$ cat config.mk
export PLATFORM = asap7
export DESIGN_NAME = rf_writeback
export DESIGN_NICKNAME = d
export VERILOG_FILES = /design/src/rtl/rf_writeback_pkg.sv /design/src/rtl/rf_writeback_fifo.sv /design/src/rtl/rf_writeback.sv
export SDC_FILE = /design/constraint.sdc
export NUM_CORES = 1
export LEC_CHECK = 0
export CAP_MARGIN = 30
export CORE_UTILIZATION = 65
export CORNER = TC
export CTS_BUF_LIST = BUFx8_ASAP7_75t_R BUFx16f_ASAP7_75t_R
export DETAILED_ROUTE_END_ITERATION = 10
export DONT_BUFFER_PORTS = 1
export GPL_TIMING_DRIVEN = 0
export PLACE_DENSITY_LB_ADDON = 0.25
export SYNTH_ARGS = -nofsm -noshare
export SYNTH_HDL_FRONTEND = slang
export SYNTH_SLANG_ARGS = --single-unit
$ cat constraint.sdc
# times in ps, capacitances in fF
create_clock -name clk -period 705 [get_ports clk]
set_clock_uncertainty 5 [all_clocks]
set_input_delay 105.75 -clock clk [delete_from_list [all_inputs] [get_ports clk]]
set_output_delay 105.75 -clock clk [all_outputs]
set_load 1 [all_outputs]
$ cat src/rtl/rf_writeback_pkg.sv
// Shared types and constants for the write-back stage.
// Latency: n/a (declarations only).
// Backpressure: n/a.
// Contents: register count/address width used across the core, and the
// write-source tag that tells the scoreboard which writes retire a busy bit.
package rf_writeback_pkg;

  // Register file geometry shared with the decoder.
  localparam int NREGS_DEF = 16;
  localparam int RA_W      = 4;

  typedef logic [RA_W-1:0] reg_addr_t;

  // Origin of the write currently presented on we/rd/wdata.
  typedef enum logic [1:0] {
    SRC_NONE = 2'd0,
    SRC_ALU  = 2'd1,
    SRC_FIFO = 2'd2
  } wb_src_t;

endpackage

$ cat src/rtl/rf_writeback_fifo.sv
// Small synchronous FIFO holding multi-cycle results {rd, data}.
// Latency: a pushed entry is visible on dout/!empty the cycle after the push.
// Backpressure: full is registered state only; push when full and pop when empty are ignored.
// Ports: clk, rst (sync, active-high); push/din write side; pop/dout read side
// (dout shows the head entry whenever !empty); full/empty derived from the count.
module wb_fifo #(
  parameter int DEPTH = 2,
  parameter int W     = 36
) (
  input  logic         clk,
  input  logic         rst,
  input  logic         push,
  input  logic [W-1:0] din,
  input  logic         pop,
  output logic [W-1:0] dout,
  output logic         full,
  output logic         empty
);

  // DEPTH is a power of two, so pointers wrap for free.
  localparam int PW = $clog2(DEPTH);
  localparam int CW = PW + 1;

  logic [W-1:0]  r_mem [DEPTH];
  logic [PW-1:0] r_wr_ptr;
  logic [PW-1:0] r_rd_ptr;
  logic [CW-1:0] r_count;

  logic w_do_push;
  logic w_do_pop;

  assign full      = (r_count == CW'(DEPTH));
  assign empty     = (r_count == '0);
  assign w_do_push = push && !full;
  assign w_do_pop  = pop && !empty;
  assign dout      = r_mem[r_rd_ptr];

  // Storage needs no reset: nothing reads it while the count is zero.
  always_ff @(posedge clk) begin
    if (w_do_push) begin
      r_mem[r_wr_ptr] <= din;
    end
  end

  always_ff @(posedge clk) begin
    if (rst) begin
      r_wr_ptr <= '0;
      r_rd_ptr <= '0;
      r_count  <= '0;
    end else begin
      if (w_do_push) begin
        r_wr_ptr <= r_wr_ptr + 1'b1;
      end
      if (w_do_pop) begin
        r_rd_ptr <= r_rd_ptr + 1'b1;
      end
      case ({w_do_push, w_do_pop})
        2'b10:   r_count <= r_count + CW'(1);
        2'b01:   r_count <= r_count - CW'(1);
        default: r_count <= r_count;
      endcase
    end
  end

endmodule

$ cat src/rtl/rf_writeback.sv
// Write-back stage: merges ALU and buffered multi-cycle results into one register write per cycle, plus busy scoreboard.
// Latency: a result winning arbitration at edge N drives we=1 in cycle N+1 (written at edge N+2).
// Backpressure: mem_ready from FIFO fullness only; alu_ready drops for one cycle when a starved FIFO head is forced through.
// Ports: clk, rst (sync, active-high); alu_valid/alu_ready/alu_rd/alu_data single-cycle results;
// mem_valid/mem_ready/mem_rd/mem_data multi-cycle results; issue_valid/issue_rd mark a pending
// long-latency destination; busy scoreboard; we/rd/wdata register file write port.
module rf_writeback
  import rf_writeback_pkg::*;
#(
  parameter int NREGS      = NREGS_DEF,
  parameter int XLEN       = 32,
  parameter int DEPTH      = 2,
  parameter int STARVE_MAX = 4
) (
  input  logic             clk,
  input  logic             rst,
  input  logic             alu_valid,
  output logic             alu_ready,
  input  logic [RA_W-1:0]  alu_rd,
  input  logic [XLEN-1:0]  alu_data,
  input  logic             mem_valid,
  output logic             mem_ready,
  input  logic [RA_W-1:0]  mem_rd,
  input  logic [XLEN-1:0]  mem_data,
  input  logic             issue_valid,
  input  logic [RA_W-1:0]  issue_rd,
  output logic [NREGS-1:0] busy,
  output logic             we,
  output logic [RA_W-1:0]  rd,
  output logic [XLEN-1:0]  wdata
);

  localparam int SW = $clog2(STARVE_MAX + 1);
  localparam int EW = RA_W + XLEN;

  logic            w_full;
  logic            w_empty;
  logic            w_push;
  logic [EW-1:0]   w_fifo_dout;
  logic            w_starved;
  logic            w_fifo_win;
  logic            w_alu_win;
  logic [NREGS-1:0] w_busy_set;
  logic [NREGS-1:0] w_busy_clr;

  logic [SW-1:0]    r_starve;
  logic             r_we;
  reg_addr_t        r_rd;
  logic [XLEN-1:0]  r_wdata;
  wb_src_t          r_src;
  logic [NREGS-1:0] r_busy;

  wb_fifo #(
    .DEPTH (DEPTH),
    .W     (EW)
  ) u_fifo (
    .clk   (clk),
    .rst   (rst),
    .push  (w_push),
    .din   ({mem_rd, mem_data}),
    .pop   (w_fifo_win),
    .dout  (w_fifo_dout),
    .full  (w_full),
    .empty (w_empty)
  );

  // mem_ready looks only at registered fullness, never at this cycle's pop.
  assign mem_ready = !w_full && !rst;
  assign w_push    = mem_valid && mem_ready;

  // FIFO takes the port when the ALU is idle, or when it has lost STARVE_MAX
  // times in a row; in the latter case the ALU is told to hold its result.
  assign w_starved  = (r_starve == SW'(STARVE_MAX));
  assign w_fifo_win = !w_empty && (!alu_valid || w_starved);
  assign w_alu_win  = alu_valid && !w_fifo_win;
  assign alu_ready  = !(!w_empty && w_starved);

  always_ff @(posedge clk) begin
    if (rst) begin
      r_starve <= '0;
    end else if (w_empty || w_fifo_win) begin
      r_starve <= '0;
    end else if (w_alu_win && !w_starved) begin
      r_starve <= r_starve + 1'b1;
    end
  end

  // Output registers; rd/wdata keep their last value on idle cycles.
  always_ff @(posedge clk) begin
    if (rst) begin
      r_we    <= 1'b0;
      r_rd    <= '0;
      r_wdata <= '0;
      r_src   <= SRC_NONE;
    end else begin
      r_we <= w_fifo_win || w_alu_win;
      if (w_fifo_win) begin
        r_rd    <= w_fifo_dout[EW-1:XLEN];
        r_wdata <= w_fifo_dout[XLEN-1:0];
        r_src   <= SRC_FIFO;
      end else if (w_alu_win) begin
        r_rd    <= alu_rd;
        r_wdata <= alu_data;
        r_src   <= SRC_ALU;
      end else begin
        r_src   <= SRC_NONE;
      end
    end
  end

  // Only a FIFO-sourced write retires a pending destination; the clear lands on
  // the edge that actually writes the register file. A same-edge set wins.
  assign w_busy_set = issue_valid ? (NREGS'(1) << issue_rd) : '0;
  assign w_busy_clr = (r_src == SRC_FIFO) ? (NREGS'(1) << r_rd) : '0;

  always_ff @(posedge clk) begin
    if (rst) begin
      r_busy <= '0;
    end else begin
      r_busy <= (r_busy & ~w_busy_clr) | w_busy_set;
    end
  end

  assign busy  = r_busy;
  assign we    = r_we;
  assign rd    = r_rd;
  assign wdata = r_wdata;

endmodule

==> key figures, run 1 <==
Run status
  – Status: complete, no violations

Final layout
  – Filler cells: 708
  – Diodes inserted: 0
  – Multi-input logic area: 44.0 sq um
  – Final nets: 832
  – Post-Layout Cell Count: approximately 850
  – Post-layout util: 72.0%
  – Share of post-route cells with drive strength above 1: 25.2%
  – Layout area overhead: 9.31%
  – FF+latch area: 39.4 sq um

Synth
  – Top cells by count, synth: 135 x DFFHQNx1, 109 x AO21x1, 97 x INVx1
  – Post-synth cell types: 33
  – Syn Nets: 813
  – Seq cells post-synth: between 100 and 150
  – Top FF cell, synth: DFFHQNx1
  – FFs w/ async S/R, synth: 0%
  – Area contributors post-synth: DFFHQNx1 42%, AO21x1 10%, AOI21x1 7.6%, OA211x2 6.1%, NAND2x1 4.6%
  – Post-Syn Area per Cell: ~0.13 sq um
  – Register area share after synthesis: 42.2%
  – Post-synth top area share: 42.2%
  – Cell area after synthesis: 93.3 sq um
  – Yosys warns: 1
  – Syn Inst Count: 732
  – Synth area leader: DFFHQNx1
  – Count leader, synth: DFFHQNx1

STA
  – RSZ-0062 raised after global routing: false
  – Final period util: 53.5%
  – Fmax: about 2700 MHz
  – Final TNS setup: 0 ps
  – Final setup viols: 0
  – Final Hold Vio Count: 0
  – Slew HR: between 70% and 80%
  – Fin. max-slew vios: 0
  – Minimum clock period: 377 ps
  – Slew @ Worst Pin: between 60 and 70 ps

Critical path
  – Arrival @ worst endpoint: between 200 and 300 ps
  – Critical Path RT: between 500 and 600 ps
  – Crit-path max FO: 10
  – CP Capture Type: output pin
  – Reg2Reg Setup Slack: 434 ps
  – CP top delay family: simple AND/OR/NAND/NOR gates
  – Critical setup path kind: reg2out
  – Critical R2R Capture: wdata[27]
  – Crit start category: flip-flop
  – Reg2Reg Depth: 5
  – CP max stage cell: DFFHQNx1
  – Reg-to-Reg Start: u_fifo.r_count[1]
  – Buf/Inv on CP: 1
  – Critical path cell sequence: AND2x4, OR4x1, BUFx6f
  – Slowest Stage Delay on Critical Path: slightly above 70 ps
  – Crit path from: u_fifo.r_count[0]

Drt
  – Vias per cell: 7.87
  – Wire per inst: 2.26 um
  – Final wirelength: 1.92 mm
  – DR iter-0 viols: 234
  – Drt first pass iters: 4
  – DR vias: 6,664
  – Residual DRC: 0
  – Post-detailed-route count of antenna-violating nets: 0

Power
  – Maximum vdd drop: 1.78 mV
  – Power Density: between 7000 and 8000 mW/mm^2
  – Leakage: slightly below 0.09 uW

CTS
  – TritonCTS clock tree: done
  – Post-CTS resize count: 0
  – CTS sink cnt: about 140
  – Worst skew pair latency: 77 ps
  – Hold Buf Count CTS: 0
  – Num CTS Buffers: 17
  – Post-CTS setup-driven buffer insertion count: 0
  – H-Tree Depth: 4
  – Clock transition at the registers of the reported paths: 12 ps
  – Root Buffer: BUFx8
  – Maximum root-to-sink buffer count: 2

Hold path
  – Hold Crit Endpoint: u_fifo.r_mem[0][22]
  – Min-delay worst type: in2reg
  – Hold depth: 1
  – Worst Hold Launch: mem_data[22]

Die
  – Starting Density: 65.8%
  – # rows: 44
  – Die W: around 14 um
  – Die area: 196 sq um
  – IO Pins: between 100 and 150
  – Core area: 142 sq um
  – Die Y-Extent: 14.0 um

Global routing
  – Vias in the first global route: ~6,200
  – Total global routing overflow: 0
  – First-pass GRT wire length: 3.01 mm
  – GRT Total Usage: approximately 12%
  – Largest net degree at the start of global routing: 17

Flow run
  – Max-Cap Viols: 0

Placement
  – Placed Cells: 820
  – Placer Congestion: 0.575
  – Dpl hpwl: roughly 1.5 mm
  – Buffers added on ports: 0
## kinds of logic after synthesis
family          after synthesis  share of synthesized area (%)
compound gates              278                           31.8
simple gates                159                           15.2
buf+inv                     159                           10.7
flops                       135                           42.2
xor+xnor                      1                          0.172
## report_power, final
| part | internal [uW] | switching [uW] | total, uW |
|---|---|---|---|
| Sequential | 287 | 21.7 | 309 |
| Combinational | 70.0 | 69.1 | 139 |
| Clock | 172 | 95.2 | 267 |
## state kept, by name (all words and copies together) (netlist names), named ones only
name             count
r_starve             3
we                   1
wdata               32
u_fifo.r_count       2
r_src                2
u_fifo.r_mem        72
rd                   4
u_fifo.r_wr_ptr      1
u_fifo.r_rd_ptr      1
busy                16
## routing by layer
| layer | global-route usage (%) | part of all wire (%) | routed length, um | vias to the layer above |
|---|---|---|---|---|
| M4 | 6.17 | 16 | 315 | 105 |
| M1 | - | - | - | 2570 |
| M2 | 26.1 | 33 | 637 | 3432 |
| M3 | 21.9 | 44 | 839 | 557 |
| M5 | 5.57 | 6.4 | 123 | 0 |
| M6 | 0 | 0 | 0 | 0 |
| M7 | 0 | 0 | 0 | - |
## area by class of cell
class / instances / area share, %
multi-input combinational: 438 / 43.2
sequential: 135 / 38.6
inverter: 100 / 4.42
clock inverter: 8 / 0.457
tap: 88 / 2.52
buffer: 59 / 5.33
clock buffer: 19 / 5.54
## placed cells by master, fill, tap and decap left out, drive strengths merged, types with 2 or more instances in the layout
master,count
DFFHQN,135
AO21,109
INV,108
BUF,78
AOI21,61
NAND2,50
OA211,49
AND3,48
OR3,31
OA21,27
AND2,12
AO221,12
NOR2,8
AO33,8
AO32,8
AND4,5
OR4,2
OAI21,2
OR2,2
## stage by stage
stage / power [uW] / setup slack, ps / area [sq um] / hold WS, ps
3_5_place_dp: 452 / 393 / 95.9 / 60.3
4_1_cts: 715 / 328 / 102 / 26.4
5_1_grt: 732 / 320 / 102 / 24.5
2_1_floorplan: 436 / 403 / 93.3 / 58.6
3_3_place_gp: 449 / 393 / 95.9 / 60.1
6_report: 715 / 328 / 102 / 28.0
## worst max path at each step
stage | end | slack (ps) | cells past startpoint
after global routing | alu_ready | 320 | 3
after global placement | mem_ready | 393 | 3
after detailed placement | mem_ready | 393 | 3
after floorplan | mem_ready | 403 | 3
after CTS | alu_ready | 328 | 3
final | alu_ready | 328 | 3
No activity file was read; power rests on OpenSTA's default activity.
==> inputs of run 2 (changes only) <==
Settings changed: ABC_AREA set to 1, CORE_UTILIZATION 65 to 63.
Clock period 705 ps to 386 ps, I/O delays scaled along.
==> run 2 against run 1 <==
Die area up 1.2%. Via count is 1.8% higher. Cell area grew 7.2%. Sequential cell count stayed put. Synthesized area down 1.7%. Synthesized cell count decreased by 2.6%. Wire length up 1.8%.
==> key figures, run 2 <==
Run status
  – Status: complete, no violations

Final layout
  – Post-layout util: 76.8%
  – Commonest non-fill, non-tap cells in the layout: 146 x BUFx2, 135 x DFFHQNx1, 110 x AO21x1, 81 x INVx1, 77 x NOR2x1
  – Post-route cell area: 109 sq um
  – Diodes inserted: 0
  – Commonest non-fill, non-tap cell in the layout: BUFx2
  – Biggest register: u_fifo.r_mem
  – Share of post-route cells with drive strength above 1: 34.8%
  – Filler cells: 673
  – Max reg flops: 72
  – Layout area overhead: 19.2%
  – Post-Layout Cell Count: 955
  – Final nets: 938

Global routing
  – Vias in the first global route: 6,643
  – First-pass GRT wire length: between 3 and 4 mm
  – Largest net degree at the start of global routing: 17
  – Total global routing overflow: 0
  – GRT Total Usage: 12.3%

Synth
  – Register area share after synthesis: a little over two fifths
  – Post-synth cell types: 24
  – Yosys warns: 1
  – Area contributors post-synth: DFFHQNx1 43%, AO21x1 10%, NOR2x1 7.3%, AOI21x1 5.7%, OAI21x1 5.1%
  – Syn Inst Count: 713
  – Top FF cell, synth: DFFHQNx1
  – FFs w/ async S/R, synth: 0%
  – Post-Syn Area per Cell: 0.129 sq um
  – Seq cells post-synth: roughly 140
  – Synth area leader: DFFHQNx1
  – Post-synth top area share: 42.9%
  – Syn Nets: a little under 800
  – Top cells by count, synth: 135 x DFFHQNx1, 110 x AO21x1, 77 x NOR2x1
  – Cell area after synthesis: 91.7 sq um
  – Count leader, synth: DFFHQNx1

Critical path
  – CP max stage cell: DFFHQNx1
  – Slowest Stage Delay on Critical Path: 51 ps
  – Crit-path max FO: 10
  – Arrival @ worst endpoint: between 200 and 300 ps
  – CP Capture Type: output pin
  – Critical path cell sequence: BUFx6f, AND2x4, BUFx2, OR3x1
  – Critical setup path kind: reg2out
  – Critical Path RT: 323 ps
  – Crit start category: flip-flop

STA
  – Fmax: 3130 MHz
  – Fin. max-slew vios: 0
  – Final Hold Vio Count: 0
  – Final period util: 82.7%
  – Final TNS setup: 0 ps
  – Slew @ Worst Pin: 81.6 ps
  – Slew HR: between 70 and 80%
  – Final setup viols: 0
  – Minimum clock period: approximately 320 ps
  – RSZ-0062 raised after global routing: false

Flow run
  – Max-Cap Viols: 0

Power
  – Power Density: 14,900 mW/mm^2
  – Pint: 1170 uW
  – Leakage: between 0.09 and 0.1 uW
  – Maximum vdd drop: 4.95 mV
  – Net Sw Power: 466 uW
  – Sw Share: ~29%
  – Clock Power Share: around 29%
  – Comb pwr share: 29.4%
  – Reg power frac: 41.7%

CTS
  – CTS sink cnt: 135
  – Worst skew pair latency: 77 ps
  – H-Tree Depth: 4
  – Post-CTS setup-driven buffer insertion count: 0
  – Num CTS Buffers: 17
  – Root Buffer: BUFx8
  – TritonCTS clock tree: done
  – Clock transition at the registers of the reported paths: 11 ps
  – Maximum root-to-sink buffer count: 2

Drt
  – Final wirelength: 1.95 mm
  – Residual DRC: 0
  – Top Metal Used: M5
  – Post-detailed-route count of antenna-violating nets: 0
  – Wire per inst: 2.04 um
  – DRT M2 WL: ~680 um
  – DR iter-0 viols: 125
  – DR vias: between 6,000 and 7,000
  – M3 Wirelength: 960 um
  – M4 routed WL: 216 um
  – Drt first pass iters: 4
  – Vias per cell: 7.10

Placement
  – Buffers added on ports: 0
  – Dpl hpwl: 1.41 mm
  – Dpl cell area: 94.3 sq um
  – Placer Congestion: a little over 0.6
  – Placed Cells: 801

Die
  – Die W: 14.1 um
  – # rows: 44
  – IO Pins: 136
  – Core area: between 100 and 150 sq um
  – Starting Density: 64.4%
  – Die Y-Extent: 14.1 um
  – Die area: ~200 sq um

Hold path
  – Min-delay worst type: in2reg
run 2: changes by cell type after synthesis, sizes merged, moves of 20 or more:
cell   before  now
AND2       12   50
OR3        31    1
OA211      49    0
INV       100   75
NOR2        8   78
AND3       48   28
OAI21       2   40
AO21      109  139
run 2: path summary, 6_finish.rpt:
kind                           from                  end  slack (ps)  depth (start not counted)
setup / recovery  u_fifo.r_count[0]            alu_ready          67                          4
hold / removal         mem_data[19]  u_fifo.r_mem[1][19]           2                          2
setup reg to reg  u_fifo.r_count[1]  u_fifo.r_mem[1][29]         105                          8
hold reg to reg     u_fifo.r_rd_ptr            flip-flop          57                          1
run 2: what timing repair did:
| action | CTS | global route |
|---|---|---|
| endpoints found under the setup margin | 0 | 0 |
| resized for setup | 0 | 0 |
| hold buffers | 113 | 12 |
| hold endpoints to repair | 120 | 12 |
run 2: final cells by class:
| type | instances | area (sq um) | area share, % |
|---|---|---|---|
| Multi-Input combinational cell | 460 | 44.7 | 40.8 |
| Sequential cell | 135 | 39.4 | 36.0 |
| Timing Repair Buffer | 125 | 9.11 | 8.33 |
| Clock buffer | 17 | 5.31 | 4.85 |
| Buffer | 43 | 4.39 | 4.01 |
| Inverter | 75 | 3.30 | 3.01 |
| Tap cell | 88 | 2.57 | 2.35 |
| Clock inverter | 12 | 0.642 | 0.587 |
run 2: power groups by stage:
stage          registers [uW]  logic (uW)  clock network, uW
3_5_place_dp              690         421                  0
3_3_place_gp              688         416                  0
5_1_grt                   686         503                488
2_1_floorplan             681         384                  0
6_report                  680         480                472
4_1_cts                   680         474                474
run 2: kinds of logic (layout without fill, tap and decap cells):
kind of cell / after synthesis / after routing / share of synthesized area, %
flops: 135 / 135 / 42.9
simple gates: 207 / 207 / 20.7
buf+inv: 118 / 272 / 8.38
compound gates: 251 / 251 / 27.6
xor+xnor: 2 / 2 / 0.350
run 2: worst max-delay path: cells and delay by family, from the launching register on:
kind          cells  cell delay (ps)
flops             1               51
buf+inv           2               61
simple gates      2               67
run 2: layer usage:
metal / GRT usage (%) / vias up
M7: 0 / -
M6: 0 / 0
M5: 4.16 / 0
M4: 4.35 / 101
M3: 25.7 / 429
M2: 25.8 / 3604
M1: - / 2648
run 2: through the flow:
step | hold slack [ps] | total power [uW] | worst slack [ps]
floorplan | 58.1 | 1070 | 143
global route | -0.132 | 1680 | 58.6
detailed placement | 60.8 | 1110 | 121
CTS | 0.0711 | 1630 | 67.2
finish | 2.26 | 1630 | 66.7
global placement | 59.5 | 1100 | 123
==> inputs of run 3 (changes only) <==
Clock period 386 ps to 315 ps, I/O delays scaled along.
==> run 3 against run 2 <==
Final cell count grew 5.3%. Sequential power grew 23%. Die area is the same. Critical path depth grew 3. First-iteration DRC count grew 2.4%. Combinational power grew 31%. Global-route usage grew 0.69 points. Total power grew 25%. Non-clock buffer count grew 51. Sequential share of layout area shrank 1.2 points. Critical endpoint is now wdata[25]. Clock power grew 23%. Via count grew 3.8%. Highest routed layer unchanged.
==> key figures, run 3 (synthesis gave the netlist of run 2 again) <==
Run status
  – Status: complete, no violations

Die
  – IO Pins: 136
  – # rows: 44
  – Die Y-Extent: 14.1 um
  – Die W: 14.1 um
  – Core area: between 100 and 150 sq um
  – Die area: 198 sq um
  – Starting Density: between 60% and 70%

Critical path
  – CP Capture Type: flip-flop
  – Critical Path RT: between 300 and 400 ps
  – Crit-path max FO: 18
  – Arrival @ worst endpoint: 344 ps
  – Critical path cell sequence: BUFx6f, AND2x4, AOI21x1, BUFx2, OAI21x1, BUFx2, AOI21x1
  – CP top delay family: buffers and inverters
  – Critical setup path kind: reg2reg
  – Crit path depth: 7
  – Crit start category: flip-flop
  – Buf/Inv on CP: 3
  – Slowest Stage Delay on Critical Path: 54 ps
  – CP max stage cell: BUFx2
  – Reg2Reg Depth: 7

CTS
  – Clock transition at the registers of the reported paths: 12 ps
  – Post-CTS setup-driven buffer insertion count: 0
  – TritonCTS clock tree: done
  – Worst skew pair latency: 78 ps
  – CTS sink cnt: 135
  – Post-CTS resize count: 0
  – H-Tree Depth: 4
  – Num CTS Buffers: 17
  – Maximum root-to-sink buffer count: 2
  – Root Buffer: BUFx8

STA
  – RSZ-0062 raised after global routing: false
  – Final TNS setup: 0 ps
  – Fin. max-slew vios: 0
  – Final period util: 92.4%
  – Final setup viols: 0
  – Minimum clock period: 291 ps
  – Final Hold Vio Count: 0
  – Slew @ Worst Pin: 81.6 ps
  – Fmax: 3430 MHz
  – Slew HR: 74.5%

Global routing
  – Vias in the first global route: around 6,900
  – First-pass GRT wire length: 3.28 mm
  – Largest net degree at the start of global routing: 17
  – GRT Total Usage: a little over an eighth
  – Total global routing overflow: 0

Power
  – Maximum vdd drop: 6.11 mV
  – Pint: 1460 uW
  – Power Density: 18,100 mW/mm^2
  – Leakage: 0.0989 uW
  – Reg power frac: between 40 and 50%
  – Comb pwr share: 30.8%
  – Sw Share: roughly 29%
  – Net Sw Power: 588 uW
  – Total power: 2050 uW
  – Clock Power Share: 28.4%

Placement
  – Dpl cell area: approximately 94 sq um
  – Dpl hpwl: 1.41 mm
  – Placer Congestion: 0.605
  – Buffers added on ports: 0

Final layout
  – Diodes inserted: 0
  – Max reg flops: 72
  – Final nets: roughly 990
  – Filler cells: roughly 640
  – Layout area overhead: 23.3%
  – Commonest non-fill, non-tap cell in the layout: BUFx2
  – Post-route cell area: 113 sq um
  – Commonest non-fill, non-tap cells in the layout: 197 x BUFx2, 135 x DFFHQNx1, 110 x AO21x1, 81 x INVx1, 77 x NOR2x1
  – Biggest register: u_fifo.r_mem
  – Share of post-route cells with drive strength above 1: 38.5%

Drt
  – M3 Wirelength: 1.04 mm
  – DR iter-0 viols: around 130
  – DR vias: 7,037
  – Post-detailed-route count of antenna-violating nets: 0
  – DRT M2 WL: between 600 and 700 um
  – Residual DRC: 0
  – Final wirelength: 2.06 mm
  – Wire per inst: between 2 and 2.5 um
  – Top Metal Used: M5
  – Vias per cell: ~7
  – Drt first pass iters: 4
  – M4 routed WL: about 240 um

Hold path
  – Hold depth: 4
  – Min-delay worst type: in2reg

Flow run
  – Max-Cap Viols: 0
run 3: power by group through the flow:
stage / Clock [uW] / Combinational, uW / Sequential, uW
after floorplan: 0 / 470 / 835
after global placement: 0 / 510 / 843
after detailed placement: 0 / 516 / 845
after CTS: 581 / 619 / 833
after global routing: 599 / 658 / 842
final: 581 / 630 / 835
run 3: cell type report:
type	count	area (sq um)	share of cell area [%]
Multi-Input combinational cell	460	44.7	39.5
Sequential cell	135	39.4	34.8
Timing Repair Buffer	177	12.9	11.4
Clock buffer	17	5.31	4.69
Buffer	42	4.32	3.82
Inverter	75	3.30	2.91
Tap cell	88	2.57	2.27
Clock inverter	12	0.642	0.567
run 3: worst min-delay path: stages:
cell	delay [ps]
NAND2x2	12
NAND2x1	12
NAND3x1	13
AOI21x1	9
run 3: worst paths after layout:
path                       endpoint  slack (ps)         startpoint
hold reg to reg           flip-flop          58    u_fifo.r_rd_ptr
setup reg to reg          wdata[25]          24  u_fifo.r_count[0]
setup / recovery          wdata[25]          24  u_fifo.r_count[0]
hold / removal    u_fifo.r_count[0]           2          mem_valid
run 3: through the flow:
stage | std cells | hold WS (ps) | worst slack, ps | utilization [%]
floorplan | 713 | 50.4 | 72.4 | -
global placement | 801 | 50.6 | 51.9 | 66.2
detailed placement | 801 | 50.8 | 50.2 | 66.2
CTS | 997 | -12.0 | 6.81 | 78.9
global route | 1006 | 0.876 | 14.4 | 79.4
finish | 1006 | 2.01 | 23.8 | 79.4
run 3: routing by layer:
layer  track usage [%]  vias to the layer above
M4                4.61                      116
M2                26.5                     3686
M1                   -                     2750
M6                   0                        0
M7                   0                        -
M3                27.8                      485
M5                4.29                        0
run 3: timing repair:
item | in CTS | in global routing
hold buffers | 167 | 10
endpoints found under the setup margin | 0 | 1
hold endpoints to repair | 124 | 10
